===== config.mk =====
export PLATFORM = asap7
export DESIGN_NAME = fb_window_reader
export DESIGN_NICKNAME = d
export VERILOG_FILES = /design/src/rtl/fb_window_reader.sv
export SDC_FILE = /design/constraint.sdc
export NUM_CORES = 1
export LEC_CHECK = 0
export BUFFER_PORTS_ARGS = -buffer_cell BUFx2_ASAP7_75t_R
export CORE_UTILIZATION = 44
export CORNER = TC
export CTS_CLUSTER_SIZE = 10
export DETAILED_ROUTE_END_ITERATION = 12
export PLACE_DENSITY = 0.68
export SYNTH_ARGS = -nofsm -noshare
export SYNTH_HDL_FRONTEND = slang
export SYNTH_SLANG_ARGS = --single-unit

===== constraint.sdc =====
# times in ps, capacitances in fF
create_clock -name clk -period 670 [get_ports clk]
set_input_delay 67 -clock clk [delete_from_list [all_inputs] [get_ports clk]]
set_output_delay 67 -clock clk [all_outputs]
set_load 5 [all_outputs]

===== src/rtl/fb_window_reader.sv =====
// Purpose: scans a frame one window at a time, fetching each 5-row x 20-bit chunk from the framebuffer and presenting it downstream.
// Latency: 3 cycles per window minimum (ISSUE, RELEASE, OUTPUT) given immediate framebuffer ready edges and win_ready=1.
// Backpressure: win_valid holds the captured window until win_ready; no new framebuffer read is issued during a stall.
module fb_window_reader #(
    parameter int WIDTH   = 640,
    parameter int HEIGHT  = 480,
    parameter int X_STEP  = 1,
    parameter int TIMEOUT = 15
) (
    input  logic        clk,
    input  logic        reset,
    input  logic        start,
    output logic        busy,
    output logic        frame_done,
    output logic        err,
    output logic [9:0]  fb_x_pos,
    output logic [9:0]  fb_y_pos,
    output logic        fb_read,
    input  logic [99:0] fb_data_chunk,
    input  logic        fb_data_ready,
    output logic [99:0] win_data,
    output logic [9:0]  win_x,
    output logic [9:0]  win_y,
    output logic        win_valid,
    input  logic        win_ready,
    output logic        win_last
);

    // Counter only needs to reach TIMEOUT-1; the timeout fires on the edge where it is already there.
    localparam int              CW       = (TIMEOUT < 2) ? 1 : $clog2(TIMEOUT);
    localparam logic [CW-1:0]   CNT_LAST = CW'(TIMEOUT - 1);
    localparam logic [10:0]     WIDTH_11 = 11'(WIDTH);
    localparam logic [10:0]     STEP_11  = 11'(X_STEP);
    localparam logic [9:0]      Y_LAST   = 10'(HEIGHT - 1);

    typedef enum logic [1:0] {
        S_IDLE    = 2'd0,
        S_ISSUE   = 2'd1,
        S_RELEASE = 2'd2,
        S_OUTPUT  = 2'd3
    } state_t;

    state_t          r_state;
    logic [CW-1:0]   r_cnt;
    logic [9:0]      r_x;
    logic [9:0]      r_y;
    logic            r_fb_read;
    logic            r_busy;
    logic            r_frame_done;
    logic            r_err;
    logic            r_win_valid;
    logic            r_win_last;
    logic [9:0]      r_win_x;
    logic [9:0]      r_win_y;
    logic [99:0]     r_win_data;

    // Next column is computed in 11 bits so x+X_STEP can never wrap past WIDTH unnoticed.
    logic [10:0]     w_x_next;
    logic            w_row_end;
    logic            w_last_win;
    logic            w_cnt_exp;

    assign w_x_next   = {1'b0, r_x} + STEP_11;
    assign w_row_end  = (w_x_next >= WIDTH_11);
    assign w_last_win = w_row_end && (r_y == Y_LAST);
    assign w_cnt_exp  = (r_cnt == CNT_LAST);

    assign busy       = r_busy;
    assign frame_done = r_frame_done;
    assign err        = r_err;
    assign fb_x_pos   = r_x;
    assign fb_y_pos   = r_y;
    assign fb_read    = r_fb_read;
    assign win_data   = r_win_data;
    assign win_x      = r_win_x;
    assign win_y      = r_win_y;
    assign win_valid  = r_win_valid;
    assign win_last   = r_win_last;

    // Scan sequencer: all outputs are registered and updated alongside the state transition that implies them.
    always_ff @(posedge clk or negedge reset) begin
        if (!reset) begin
            r_state      <= S_IDLE;
            r_cnt        <= '0;
            r_x          <= '0;
            r_y          <= '0;
            r_fb_read    <= 1'b0;
            r_busy       <= 1'b0;
            r_frame_done <= 1'b0;
            r_err        <= 1'b0;
            r_win_valid  <= 1'b0;
            r_win_last   <= 1'b0;
            r_win_x      <= '0;
            r_win_y      <= '0;
            r_win_data   <= '0;
        end else begin
            r_frame_done <= 1'b0;
            case (r_state)
                S_IDLE: begin
                    if (start) begin
                        r_x       <= '0;
                        r_y       <= '0;
                        r_err     <= 1'b0;
                        r_cnt     <= '0;
                        r_fb_read <= 1'b1;
                        r_busy    <= 1'b1;
                        r_state   <= S_ISSUE;
                    end
                end
                S_ISSUE: begin
                    if (fb_data_ready) begin
                        r_win_data <= fb_data_chunk;
                        r_win_x    <= r_x;
                        r_win_y    <= r_y;
                        r_win_last <= w_last_win;
                        r_fb_read  <= 1'b0;
                        r_cnt      <= '0;
                        r_state    <= S_RELEASE;
                    end else if (w_cnt_exp) begin
                        r_err     <= 1'b1;
                        r_fb_read <= 1'b0;
                        r_busy    <= 1'b0;
                        r_state   <= S_IDLE;
                    end else begin
                        r_cnt <= r_cnt + 1'b1;
                    end
                end
                S_RELEASE: begin
                    if (!fb_data_ready) begin
                        r_win_valid <= 1'b1;
                        r_cnt       <= '0;
                        r_state     <= S_OUTPUT;
                    end else if (w_cnt_exp) begin
                        r_err   <= 1'b1;
                        r_busy  <= 1'b0;
                        r_state <= S_IDLE;
                    end else begin
                        r_cnt <= r_cnt + 1'b1;
                    end
                end
                S_OUTPUT: begin
                    if (win_ready) begin
                        r_win_valid <= 1'b0;
                        r_win_last  <= 1'b0;
                        r_cnt       <= '0;
                        if (w_last_win) begin
                            r_frame_done <= 1'b1;
                            r_busy       <= 1'b0;
                            r_state      <= S_IDLE;
                        end else begin
                            if (w_row_end) begin
                                r_x <= '0;
                                r_y <= r_y + 10'd1;
                            end else begin
                                r_x <= w_x_next[9:0];
                            end
                            r_fb_read <= 1'b1;
                            r_state   <= S_ISSUE;
                        end
                    end
                end
                default: begin
                    r_state <= S_IDLE;
                end
            endcase
        end
    end

endmodule


======== After elaboration in Yosys (flattened, before gate mapping) ========
Cells that the tools add are included.
word-level totals
  bits in registers ....................... 152
  input port bits ......................... 105
  output and inout bits ................... 146
  logic and storage cells ................. 95
cells by class
  $add $sub $neg .......................... 3
  magnitude comparators ................... 1
  equality and inequality tests ........... 15
  mux-type cells .......................... 47
  reductions and logical operators ........ 16
operators with widths
  kind                                                   count
  two-way mux 10 bit                                     7
  one-hot mux 10 bit (2 select lines)                    2
  two-way mux 1 bit                                      21
  two-way mux 4 bit                                      5
  != test 2 bit, second input constant                   9
  one-hot mux 4 bit (4 select lines)                     1
  AND reduction 5 bit                                    3
  adder 10 x 1 -> 11 bit, second input constant          1
  >= comparator 11 x 10 -> 1 bit, second input constant  1
  adder 10 x 1 -> 10 bit, second input constant          1
  equality test 10 x 9 -> 1 bit, second input constant   1
  two-way mux 2 bit                                      5
  one-hot mux 2 bit (4 select lines)                     1
  AND reduction 4 bit                                    2
  one-hot mux 1 bit (3 select lines)                     2
  AND reduction 3 bit                                    2
  nonzero test 2 bit                                     3
  nonzero test 3 bit                                     2
  adder 4 x 1 -> 4 bit, second input constant            1
  equality test 2 bit, second input constant             2
  equality test 4 bit, second input constant             1
  one-hot mux 1 bit (2 select lines)                     2
  one-hot mux 1 bit (4 select lines)                     1
  AND reduction 2 bit                                    2
  other kinds (4)                                        4

======== Depth between registers and ports, before layout ========
Gate-level depths: netlist (run 1).
  word-level depth ........................ 6
  mapped depth ............................ 8
  depth with buffers taken out ............ 5

======== Worst setup path before layout (run 1) ========
Ideal clock, no wire load.
  kind .................................... flip-flop to flip-flop
  from .................................... register r_y[3], in the netlist fb_y_pos[3]
  to ...................................... register r_x[4], in the netlist fb_x_pos[4]
  library setup time ...................... 21.9 ps
  arrival ................................. 302.6 ps
  data required time ...................... 648.1 ps
  setup slack ............................. 345.5 ps
  stages on the path, launching flop included .. 8
  path buffers ............................ 2
  clock period less this slack ............ 324.5 ps
  cell sequence ........................... DFFASRHQNx1 > OR5x1 > BUFx3 > OR4x1 > OAI21x1 > BUFx6f > AO32x1 > AO32x2
between the ends
  longest elaborated chain between the ends .. 4
RTL lines
  what                                  RTL line  text
  from (decl)                           46        logic [9:0] r_y;
  from (signal assigned)                153       r_y <= r_y + 10'd1;
  equality test 10 x 9 -> 1 bit         65        assign w_last_win = w_row_end && (r_y == Y_LAST);
  logical AND 1 bit                     65
  != test 2 bit (no source line)        -
  AND reduction 4 bit (no source line)  -
  to (signal assigned)                  155       r_x <= w_x_next[9:0];
  to (decl)                             45        logic [9:0] r_x;
No other way between the ends.
A chain may end at the register's enable or synchronous reset.

======== Worst setup path after layout (run 1) ========
  from .................................... register r_state[0]
  to ...................................... register r_y[7], in the netlist fb_y_pos[7]
between the ends
  longest elaborated chain between the ends .. 3
RTL lines
  what                                                                  RTL line  text
  from (decl)                                                           43        state_t r_state;
  from (signal assigned)                                                83        r_state <= S_IDLE;
  from (signal assigned)                                                107       r_state <= S_ISSUE;
  from (signal assigned)                                                118       r_state <= S_RELEASE;
  equality test 2 bit or zero test 2 bit (tied branches)                98        case (r_state)
  != test 2 bit (no source line) or nonzero test 2 bit (tied branches)  -
  AND reduction 5 bit (no source line)                                  -
Parallel ways exist; a longest one is shown, timed or not.

==> parameters.txt, run 1 <==
Parameter                              Value

Status
  Outcome ... complete, no violations

STA
  Final hold slack ... 11.9 ps
  Transition time of the tightest slew-check pin ... 238 ps
  Number of pins with negative max-slew slack in the final report ... 0
  Part of the cycle the worst path needs ... 58.9%
  Minimum period implied by the final worst setup slack ... 395 ps
  Highest achievable clock rate ... 2530 MHz
  Setup total negative slack ... 0 ps
  Number of endpoints failing setup at the final stage ... 0
  Tightest slew margin relative to the limit ... 25.8%
  Fin. Hold Viols ... 0
  Setup clock skew after layout ... 6.50 ps
  RSZ-0062 raised after global routing ... false

Logic synthesis
  Proportion of synthesized flip-flops having asynchronous set or reset ... 100%
  Top-area cell type share of the netlist area ... 55.7%
  Most instantiated library cell after synthesis ... INVx1_ASAP7_75t_R
  Main combinational cell family by area after synthesis ... compound AO/OA/AOI/OAI gates
  Post-synth top flop ... DFFASRHQNx1_ASAP7_75t_R
  Xor-xnor portion of the synthesized cell area ... 0.155%
  Register bit count reported by yosys ... 152
  Compound-gate portion of the synthesized area ... 18.6%
  Top post-synthesis cells by count ... INVx1_ASAP7_75t_R (156), DFFASRHQNx1_ASAP7_75t_R (152), AO21x1_ASAP7_75t_R (113)
  Count of yosys warnings during synthesis ... 1
  Adder-cell area share of the yosys netlist ... 0%
  Main area contributors after synthesis ... DFFASRHQNx1_ASAP7_75t_R (56%), AO21x1_ASAP7_75t_R (9.6%), AND2x2_ASAP7_75t_R (8.8%), INVx1_ASAP7_75t_R (6.6%), OA21x2_ASAP7_75t_R (3.0%)
  Area leader, netlist ... DFFASRHQNx1_ASAP7_75t_R
  Synthesized cell area ... 103 µm²
  Sequential element share of the synthesized area ... 55.7%
  Synthesized instance count ... 727
  Count of cell types in the netlist ... 31
  Simple-gate share of the synthesized area ... 16.1%
  Average instance area after synthesis ... 0.142 µm²

Global route
  Total Routing Usage GR ... 9.50%
  Total congestion overflow ... 0
  Largest net degree at the start of global routing ... 87
  Global-route wire length before repair ... 3720 µm
  Via count of the first global-routing pass ... 7190

Final layout
  FILL cells ... 1350
  Fraction of layout cells with a size suffix above 1 ... 39.0%
  Antenna diodes ... 0
  Number of nets at the end of the flow ... 1220
  Layout overhead on the synthesized area ... 31.1%
  Final Instance Count excl. Fillers ... 1240

Clock network
  Root buf cell ... BUFx4_ASAP7_75t_R
  Clock transition at the registers of the reported paths ... 17 ps
  Post-CTS Setup Bufs ... 0
  Later-pin clock latency in the skew report ... 85 ps
  Number of buffers created by CTS ... 17
  Number of H-tree levels ... 4
  Post-cts resize count ... 0
  Clock tree buffer depth ... 2
  Clk sink count ... 152
  TritonCTS clock tree ... done

Power
  Static leakage ... 95.4 nW
  Net switching power ... 592 µW
  Proportion of power drawn by combinational gates ... 49.3%
  Part of the total power dissipated in the clock network ... 17.9%
  Register share of total power ... 32.8%
  Sw Ratio ... 42.5%
  Power density over the cells ... 10300 nW/µm²
  Cell internal pwr ... 803 µW
  IR drop worst, VDD ... 0.00310 V

Critical path
  Critical path class ... flop to flop
  Sort of element at the start of the critical path ... flop
  CP arrival ... 458 ps
  Data required, critical path ... 733 ps
  Critical path capture point type ... flop
  Slowest cell delay on critical path ... 99 ps
  Maximum fanout encountered on the critical timing path ... 18
  CP cell instances ... NOR2x1 -> OA211x2 -> NOR2x1 -> AND2x4 -> AO32x1
  Slowest stage cell, crit path ... DFFASRHQNx1_ASAP7_75t_R
  Cell with the most instances on the worst path ... NOR2x1_ASAP7_75t_R

Drt
  Drt pass-1 iters ... 4
  Post-detailed-route via-to-cell ratio ... 6.28
  Vias post-DR ... 7789
  Drt drc ... 0
  Antenna Violating Nets Remaining ... 0
  Wire length reported by the detailed router ... 2360 µm
  Wire per inst ... 1.90 µm
  Initial DRC Count ... 162

Placement
  Final HPWL DP ... 1690 µm
  GPL Wtd Cong ... 0.536
  Number of instances in the placed design ... 1207
  Number of buffers inserted by port buffering ... 250

Floorplanning
  Die span in y ... 17.3 µm
  Starting density of the core ... 44.8%
  Die Wd ... 17.3 µm
  Boundary Pins ... 251
  Total core area ... 231 µm²
  Area of the die ... 300 µm²
  Count of standard-cell rows ... 56

Flow run
  Total of max-cap violations ... 0

Min path
  Min-delay worst type ... input port to asynchronous set/reset pin
-- metrics by stage --
step	util [%]	total power [mW]	worst slack [ps]	cell area (µm²)
after floorplan	-	0.982	346	110
after global placement	55.9	1.15	287	129
after detailed placement	55.9	1.15	284	129
after CTS	58.7	1.40	282	136
after global routing	58.7	1.44	260	136
final	58.7	1.40	275	136
-- state kept, by name, summed over array words and instances (netlist names) --
signal	count
fb_y_pos	10
fb_x_pos	10
r_state	2
win_last	1
win_x	10
fb_read	1
frame_done	1
busy	1
win_y	10
win_valid	1
err	1
r_cnt	4
win_data	100
-- placed cells by master (no fill, tap or decap), drive strengths merged --
cell,netlist,layout
AO31,1,1
OA21,30,30
AO32,10,10
INV,156,162
NAND2,27,27
AOI22,2,2
AO22,2,2
AO21,115,115
AND3,9,9
OR3,16,16
AOI21,3,3
BUF,38,276
OAI21,12,12
AOI221,1,1
OR4,5,5
OAI22,5,5
AO221,8,8
XNOR2,1,1
AND2,105,105
TIEHI,1,152
NOR2,13,13
OR2,10,10
OR5,2,2
DFFASRHQN,152,152
CKINVDC,0,6
OA211,2,2
AND4,1,1
-- cell type report --
cell class	instances	area, µm²	area share [%]
sequential	152	57.6	42.5
multi-input combinational	380	36.0	26.6
timing repair buffer	256	18.8	13.9
inverter	156	6.82	5.03
tie	152	6.65	4.90
clock buffer	20	3.92	2.89
tap	112	3.27	2.41
clock inverter	12	2.51	1.85
-- power by group through the flow --
stage	sequential (mW)	combinational, mW	clock (mW)
floorplan	0.451	0.532	0
global placement	0.463	0.686	0
detailed placement	0.464	0.689	0
CTS	0.459	0.692	0.253
global route	0.464	0.718	0.261
finish	0.458	0.688	0.249
-- final timing paths --
kind / startpoint / endpoint / slack (ps) / cells after the start
max: r_state[0]$_DFFE_PN0P_ / fb_y_pos[7]$_DFFE_PN0P_ / 275 / 5
min: reset / win_data[4]$_DFFE_PN0P_ / 12 / 2
min in group clk: start / busy$_DFFE_PN0P_ / 13 / 2
max reg2reg: r_state[0]$_DFFE_PN0P_ / fb_y_pos[7]$_DFFE_PN0P_ / 275 / 5
max in group asynchronous: reset / win_x[5]$_DFFE_PN0P_ / 483 / 3
min reg2reg: fb_read$_DFFE_PN0P_ / fb_read$_DFFE_PN0P_ / 59 / 1
-- cells by family (layout without fill, tap and decap cells) --
kind of cell    after synthesis  in the layout
buf+inv                     194            444
compound gates              191            191
flops                       152            152
xor+xnor                      1              1
other cells                   1            152
simple gates                188            188
-- critical path: cells and delay by family (launching register included) --
family / cells / cell delay [ps]
and+or+nand+nor: 3 / 153
AOI/OAI and AO/OA: 2 / 116
DFF: 1 / 99
-- metal layers --
layer  wire [µm]  GRT usage [%]
M2           916           23.1
M3          1050           17.6
M4           277           3.46
M5           112           2.98
M6             0              0
M7             0              0
-- timing repair --
action,CTS,global route
endpoints found under the setup margin,0,0
hold buffers,0,1
hold endpoints to repair,0,2
Power figures use the tool's default switching activity.
==> run 2: changes to the inputs <==
Clock period 670 ps to 380 ps, I/O delays scaled along.
==> run 2 against run 1 <==
Clock skew increased by 0.37 ps. Global-route usage increased by 0.27 points. Die area unchanged. Final cell count increased by 9.1%. Non-clock buffer count increased by 114. Setup slack got worse by 240 ps.
==> parameters.txt, run 2 (synthesis results as in run 1) <==
Parameter                              Value

Final layout
  Final Core Density ... 61.8% (+3.1 points)
  Most frequent cells in the layout ... BUFx2_ASAP7_75t_R (357), INVx1_ASAP7_75t_R (156), DFFASRHQNx1_ASAP7_75t_R (152), TIEHIx1_ASAP7_75t_R (152), AO21x1_ASAP7_75t_R (113)
  Number of flip-flops in the largest register ... 100 (unchanged)
  Antenna diodes ... 0 (unchanged)
  FILL cells ... 1252 (-7.3%)
  Total area of sequential cells ... 57.6 µm² (unchanged)
  Number of nets at the end of the flow ... 1334 (+9.3%)
  Layout overhead on the synthesized area ... 38.2%
  Most common cell after layout, fill and taps aside ... BUFx2_ASAP7_75t_R
  Multi-input gate area in the final layout ... 36.0 µm² (unchanged)
  Final Instance Count excl. Fillers ... 1353 (+9.1%)
  Fraction of layout cells with a size suffix above 1 ... 44.6% (+5.6 points)

Min path
  Min-delay worst type ... input port to asynchronous set/reset pin

Placement
  Number of instances in the placed design ... 1215 (+0.66%)
  GPL Wtd Cong ... 0.535 (-0.19%)
  Worst Setup Slack post-DPL ... 46.3 ps (-238 ps)
  Number of buffers inserted by port buffering ... 250 (unchanged)
  Final HPWL DP ... 1690 µm (about the same)

Global route
  Total congestion overflow ... 0 (unchanged)
  Largest net degree at the start of global routing ... 74 (-15%)
  Via count of the first global-routing pass ... 7698 (+7.1%)
  Total Routing Usage GR ... 9.77% (+0.27 points)
  Global-route wire length before repair ... 3840 µm (+3.2%)

Drt
  Drt drc ... 0 (unchanged)
  Wire length reported by the detailed router ... 2440 µm (+3.6%)
  Drt pass-1 iters ... 6 (+2)
  Post-detailed-route via-to-cell ratio ... 6.19 (-1.4%)
  Wire per inst ... 1.80 µm (-5.1%)
  Antenna Violating Nets Remaining ... 0 (unchanged)
  Vias post-DR ... 8378 (+7.6%)
  Initial DRC Count ... 177 (+9.3%)

Clock network
  Clock transition at the registers of the reported paths ... 16 ps (about the same)
  Clk sink count ... 152 (unchanged)
  TritonCTS clock tree ... done
  Root buf cell ... BUFx4_ASAP7_75t_R
  Clock tree buffer depth ... 2 (unchanged)
  Later-pin clock latency in the skew report ... 85 ps (about the same)
  Number of buffers created by CTS ... 17 (unchanged)
  Number of H-tree levels ... 4 (unchanged)
  Post-cts resize count ... 0 (unchanged)

STA
  Number of endpoints failing setup at the final stage ... 0 (unchanged)
  Fin. Hold Viols ... 0 (unchanged)
  Min setup slack post-route ... 39.8 ps (-235 ps)
  Number of pins with negative max-slew slack in the final report ... 0 (unchanged)
  Setup total negative slack ... 0 ps (unchanged)
  Highest achievable clock rate ... 2940 MHz (+16%)
  Tightest slew margin relative to the limit ... 31.2% (+5.4 points)
  Setup clock skew after layout ... 6.87 ps (+0.368 ps)
  RSZ-0062 raised after global routing ... false
  Part of the cycle the worst path needs ... 89.5% (+31 points)
  Transition time of the tightest slew-check pin ... 220 ps (-17.3 ps)
  Minimum period implied by the final worst setup slack ... 340 ps (-54.7 ps)

Floorplanning
  Starting density of the core ... 44.8% (unchanged)
  Die Wd ... 17.3 µm (unchanged)
  Die span in y ... 17.3 µm (unchanged)
  Count of standard-cell rows ... 56 (unchanged)
  Boundary Pins ... 251 (unchanged)
  Area of the die ... 300 µm² (unchanged)
  Total core area ... 231 µm² (unchanged)

Power
  Power density over the cells ... 17300 nW/µm² (+68%)
  Static leakage ... 104 nW (+9.0%)
  IR drop worst, VDD ... 0.00516 V (+66%)

Critical path
  CP arrival ... 404 ps (-54 ps)
  Sort of element at the start of the critical path ... flop
  Data required, critical path ... 444 ps (-289 ps)
  Maximum fanout encountered on the critical timing path ... 14 (-4)
  Critical path capture point type ... flop
  Critical path class ... flop to flop

Status
  Outcome ... complete, no violations

Flow run
  Total of max-cap violations ... 0 (unchanged)
run 2: final timing paths:
kind	from	end	slack, ps	depth (start not counted)
setup reg to reg	fb_y_pos[4]$_DFFE_PN0P_	fb_x_pos[4]$_DFFE_PN0P_	40	5
hold reg to reg	fb_read$_DFFE_PN0P_	fb_read$_DFFE_PN0P_	58	1
setup / recovery	fb_y_pos[4]$_DFFE_PN0P_	fb_x_pos[4]$_DFFE_PN0P_	40	5
min in group clk	fb_data_chunk[34]	win_data[34]$_DFFE_PN0P_	4	4
max in group asynchronous	reset	win_y[6]$_DFFE_PN0P_	287	3
hold / removal	reset	win_x[9]$_DFFE_PN0P_	1	3
run 2: critical path, stage by stage, from the launching register on:
cell and delay [ps]:
DFFASRHQNx1_ASAP7_75t_R 67, OR5x1_ASAP7_75t_R 74, OR4x1_ASAP7_75t_R 57, OAI21x1_ASAP7_75t_R 55, AO32x1_ASAP7_75t_R 37, AO32x2_ASAP7_75t_R 29
run 2: per-layer routing:
layer	track usage, %	vias to the layer above	routed length, µm	part of all wire [%]
M7	0	-	0	0
M6	0	0	0	0
M5	2.70	2	107	4.4
M4	3.79	145	303	12
M3	18.7	589	1120	46
M2	23.2	4510	906	37
M1	-	3132	-	-
run 2: final cells by class:
| cell class | instances | share of cell area (%) |
|---|---|---|
| clock buffer | 19 | 2.53 |
| tie | 152 | 4.65 |
| multi-input combinational | 380 | 25.2 |
| clock inverter | 12 | 0.959 |
| tap | 112 | 2.29 |
| sequential | 152 | 40.3 |
| timing repair buffer | 370 | 19.3 |
| inverter | 156 | 4.78 |
run 2: power breakdown:
part / total [mW] / internal, mW / switching [mW] / leakage (nW)
logic: 1.26 / 0.487 / 0.769 / 72.1
registers: 0.799 / 0.718 / 0.0813 / 25.2
clock network: 0.410 / 0.213 / 0.198 / 6.76
total: 2.47 / 1.42 / 1.05 / 104
run 2: timing repair:
| item | 4_1_cts | 5_1_grt |
|---|---|---|
| setup buffers | 0 | 0 |
| hold buffers | 107 | 0 |
| hold endpoints to repair | 149 | 0 |
run 2: metrics by stage:
stage / total power, mW / hold WS [ps] / area, µm²
floorplan: 1.73 / 16.8 / 110
global placement: 2.04 / 59.0 / 130
detailed placement: 2.04 / 59.1 / 130
CTS: 2.48 / 3.39 / 143
global route: 2.55 / 1.03 / 143
finish: 2.47 / 1.37 / 143
==> run 3: changes to the inputs <==
Settings changed: REMOVE_ABC_BUFFERS set to 1.
==> run 3 against run 2 <==
Sequential share of layout area down 0.12 points. Register-to-register slack worse by 8 ps. Setup slack worse by 8.2 ps. Sequential power about the same. Maximum frequency down 2.4%. Power down 0.18%. Combinational power about the same. Clock skew up 0.77 ps. Critical endpoint is now win_data[20]$_DFFE_PN0P_. Largest cell class unchanged.
==> parameters.txt, run 3 (synthesis results as in run 1) <==
Parameter                              Value

Status
  Outcome ... complete, no violations

Final layout
  Number of nets at the end of the flow ... 1337 (+0.22%)
  Total area of sequential cells ... 57.6 µm² (unchanged)
  Layout overhead on the synthesized area ... 38.6%
  Antenna diodes ... 0 (unchanged)
  Number of flip-flops in the largest register ... 100 (unchanged)
  Final Instance Area ... 143 µm² (+0.31%)
  FILL cells ... 1312 (+4.8%)
  Fraction of layout cells with a size suffix above 1 ... 44.7% (+0.18 points)
  Multi-input gate area in the final layout ... 36.0 µm² (unchanged)
  Final Instance Count excl. Fillers ... 1357 (+0.30%)
  Most frequent cells in the layout ... BUFx2_ASAP7_75t_R (362), INVx1_ASAP7_75t_R (156), DFFASRHQNx1_ASAP7_75t_R (152), TIEHIx1_ASAP7_75t_R (152), AO21x1_ASAP7_75t_R (113)
  Most common cell after layout, fill and taps aside ... BUFx2_ASAP7_75t_R

Floorplanning
  Starting density of the core ... 44.8% (unchanged)
  Total core area ... 231 µm² (unchanged)
  Area of the die ... 300 µm² (unchanged)
  Boundary Pins ... 251 (unchanged)
  Count of standard-cell rows ... 56 (unchanged)
  Die span in y ... 17.3 µm (unchanged)
  Die Wd ... 17.3 µm (unchanged)

Power
  Power density over the cells ... 17200 nW/µm² (-0.48%)
  IR drop worst, VDD ... 0.00558 V (+8.1%)
  Overall power of the completed layout ... 2.46 mW (-0.18%)
  Static leakage ... 105 nW (+0.67%)

Placement
  Worst Setup Slack post-DPL ... 50.5 ps (+4.28 ps)
  Number of buffers inserted by port buffering ... 250 (unchanged)
  GPL Wtd Cong ... 0.540 (+0.90%)
  Number of instances in the placed design ... 1214 (-0.082%)
  Final HPWL DP ... 1660 µm (-1.7%)
  Area after detailed placement ... 130 µm² (+0.16%)

Global route
  Total congestion overflow ... 0 (unchanged)
  Global-route wire length before repair ... 3860 µm (+0.65%)
  Total Routing Usage GR ... 9.84% (+0.069 points)
  Largest net degree at the start of global routing ... 98 (+32%)
  Via count of the first global-routing pass ... 7562 (-1.8%)

STA
  Setup clock skew after layout ... 7.64 ps (+0.768 ps)
  Minimum period implied by the final worst setup slack ... 348 ps (+8.21 ps)
  Highest achievable clock rate ... 2870 MHz (-2.4%)
  Number of pins with negative max-slew slack in the final report ... 0 (unchanged)
  Part of the cycle the worst path needs ... 91.7% (+2.2 points)
  Fin. Hold Viols ... 0 (unchanged)
  Number of endpoints failing setup at the final stage ... 0 (unchanged)
  Transition time of the tightest slew-check pin ... 214 ps (-6.50 ps)
  RSZ-0062 raised after global routing ... false
  Final hold slack ... 3.95 ps (+2.58 ps)
  Tightest slew margin relative to the limit ... 33.2% (+2.0 points)
  Min setup slack post-route ... 31.6 ps (-8.21 ps)

Drt
  Wire length reported by the detailed router ... 2430 µm (-0.57%)
  Wire per inst ... 1.79 µm (-0.87%)
  Vias post-DR ... 8257 (-1.4%)
  Drt drc ... 0 (unchanged)
  Drt pass-1 iters ... 4 (-2)
  Antenna Violating Nets Remaining ... 0 (unchanged)
  Initial DRC Count ... 172 (-2.8%)
  Post-detailed-route via-to-cell ratio ... 6.08 (-1.7%)

Clock network
  Clk sink count ... 152 (unchanged)
  Post-CTS Setup Bufs ... 0 (unchanged)
  Number of H-tree levels ... 4 (unchanged)
  Clock tree buffer depth ... 2 (unchanged)
  Clock transition at the registers of the reported paths ... 18 ps (+2 ps)
  Number of buffers created by CTS ... 17 (unchanged)
  Root buf cell ... BUFx4_ASAP7_75t_R
  Later-pin clock latency in the skew report ... 86 ps (about the same)
  TritonCTS clock tree ... done

Critical path
  Critical path capture point type ... flop
  CP arrival ... 411 ps (+7 ps)
  Maximum fanout encountered on the critical timing path ... 97 (+83)
  Critical path class ... flop to flop
  Sort of element at the start of the critical path ... flop
  Data required, critical path ... 442 ps (about the same)
  Worst R2R Start ... r_state[0]$_DFFE_PN0P_
  Worst setup path startpoint ... r_state[0]$_DFFE_PN0P_

Min path
  Min-delay worst type ... input port to asynchronous set/reset pin

Flow run
  Total of max-cap violations ... 0 (unchanged)
## run 3: cell count changes in the layout (fill, tap and decap cells not counted), sizes merged
cell,before,now
BUF,389,392
INV,167,168
## run 3: worst max-delay path: stages, from the launching register on
cell                     delay [ps]
DFFASRHQNx1_ASAP7_75t_R          72
INVx1_ASAP7_75t_R                39
AND3x1_ASAP7_75t_R               47
BUFx24_ASAP7_75t_R               35
AND2x2_ASAP7_75t_R               46
AO21x1_ASAP7_75t_R               18
## run 3: repair_timing
item,4_1_cts,5_1_grt
hold endpoints to repair,154,4
gates resized for setup,0,0
hold buffers,107,4
## run 3: layer usage
| layer | wire [µm] | global-route usage (%) |
|---|---|---|
| M2 | 950 | 24.5 |
| M6 | 0 | 0 |
| M5 | 92 | 2.40 |
| M7 | 0 | 0 |
| M4 | 285 | 3.50 |
| M3 | 1100 | 18.4 |
## run 3: path summary, 6_finish.rpt
kind	to	slack (ps)	cells after the start
max	win_data[20]$_DFFE_PN0P_	32	5
min in group clk	win_data[3]$_DFFE_PN0P_	5	4
min	win_data[20]$_DFFE_PN0P_	4	3
max in group asynchronous	win_data[6]$_DFFE_PN0P_	275	4
min reg2reg	fb_read$_DFFE_PN0P_	58	1
max reg2reg	win_data[20]$_DFFE_PN0P_	32	5
## run 3: power breakdown
part	leakage [nW]	switching, mW	internal (mW)
logic	72.9	0.766	0.493
registers	25.2	0.0818	0.718
clock network	6.60	0.197	0.207
total	105	1.04	1.42
## run 3: through the flow
stage / setup TNS [ps] / util [%]
floorplan: -30032 / -
CTS: 0 / 61.9
global route: 0 / 62.0
detailed placement: 0 / 56.4
global placement: 0 / 56.4
finish: 0 / 62.0
## run 3: area by class of cell
type	instances	share of cell area, %
clock buffers	19	2.45
tie cells	152	4.64
well taps	112	2.28
flip-flops and latches	152	40.2
repair buffers	373	19.6
multi-input cells	380	25.1
clock inverters	13	0.987
inverters	156	4.76
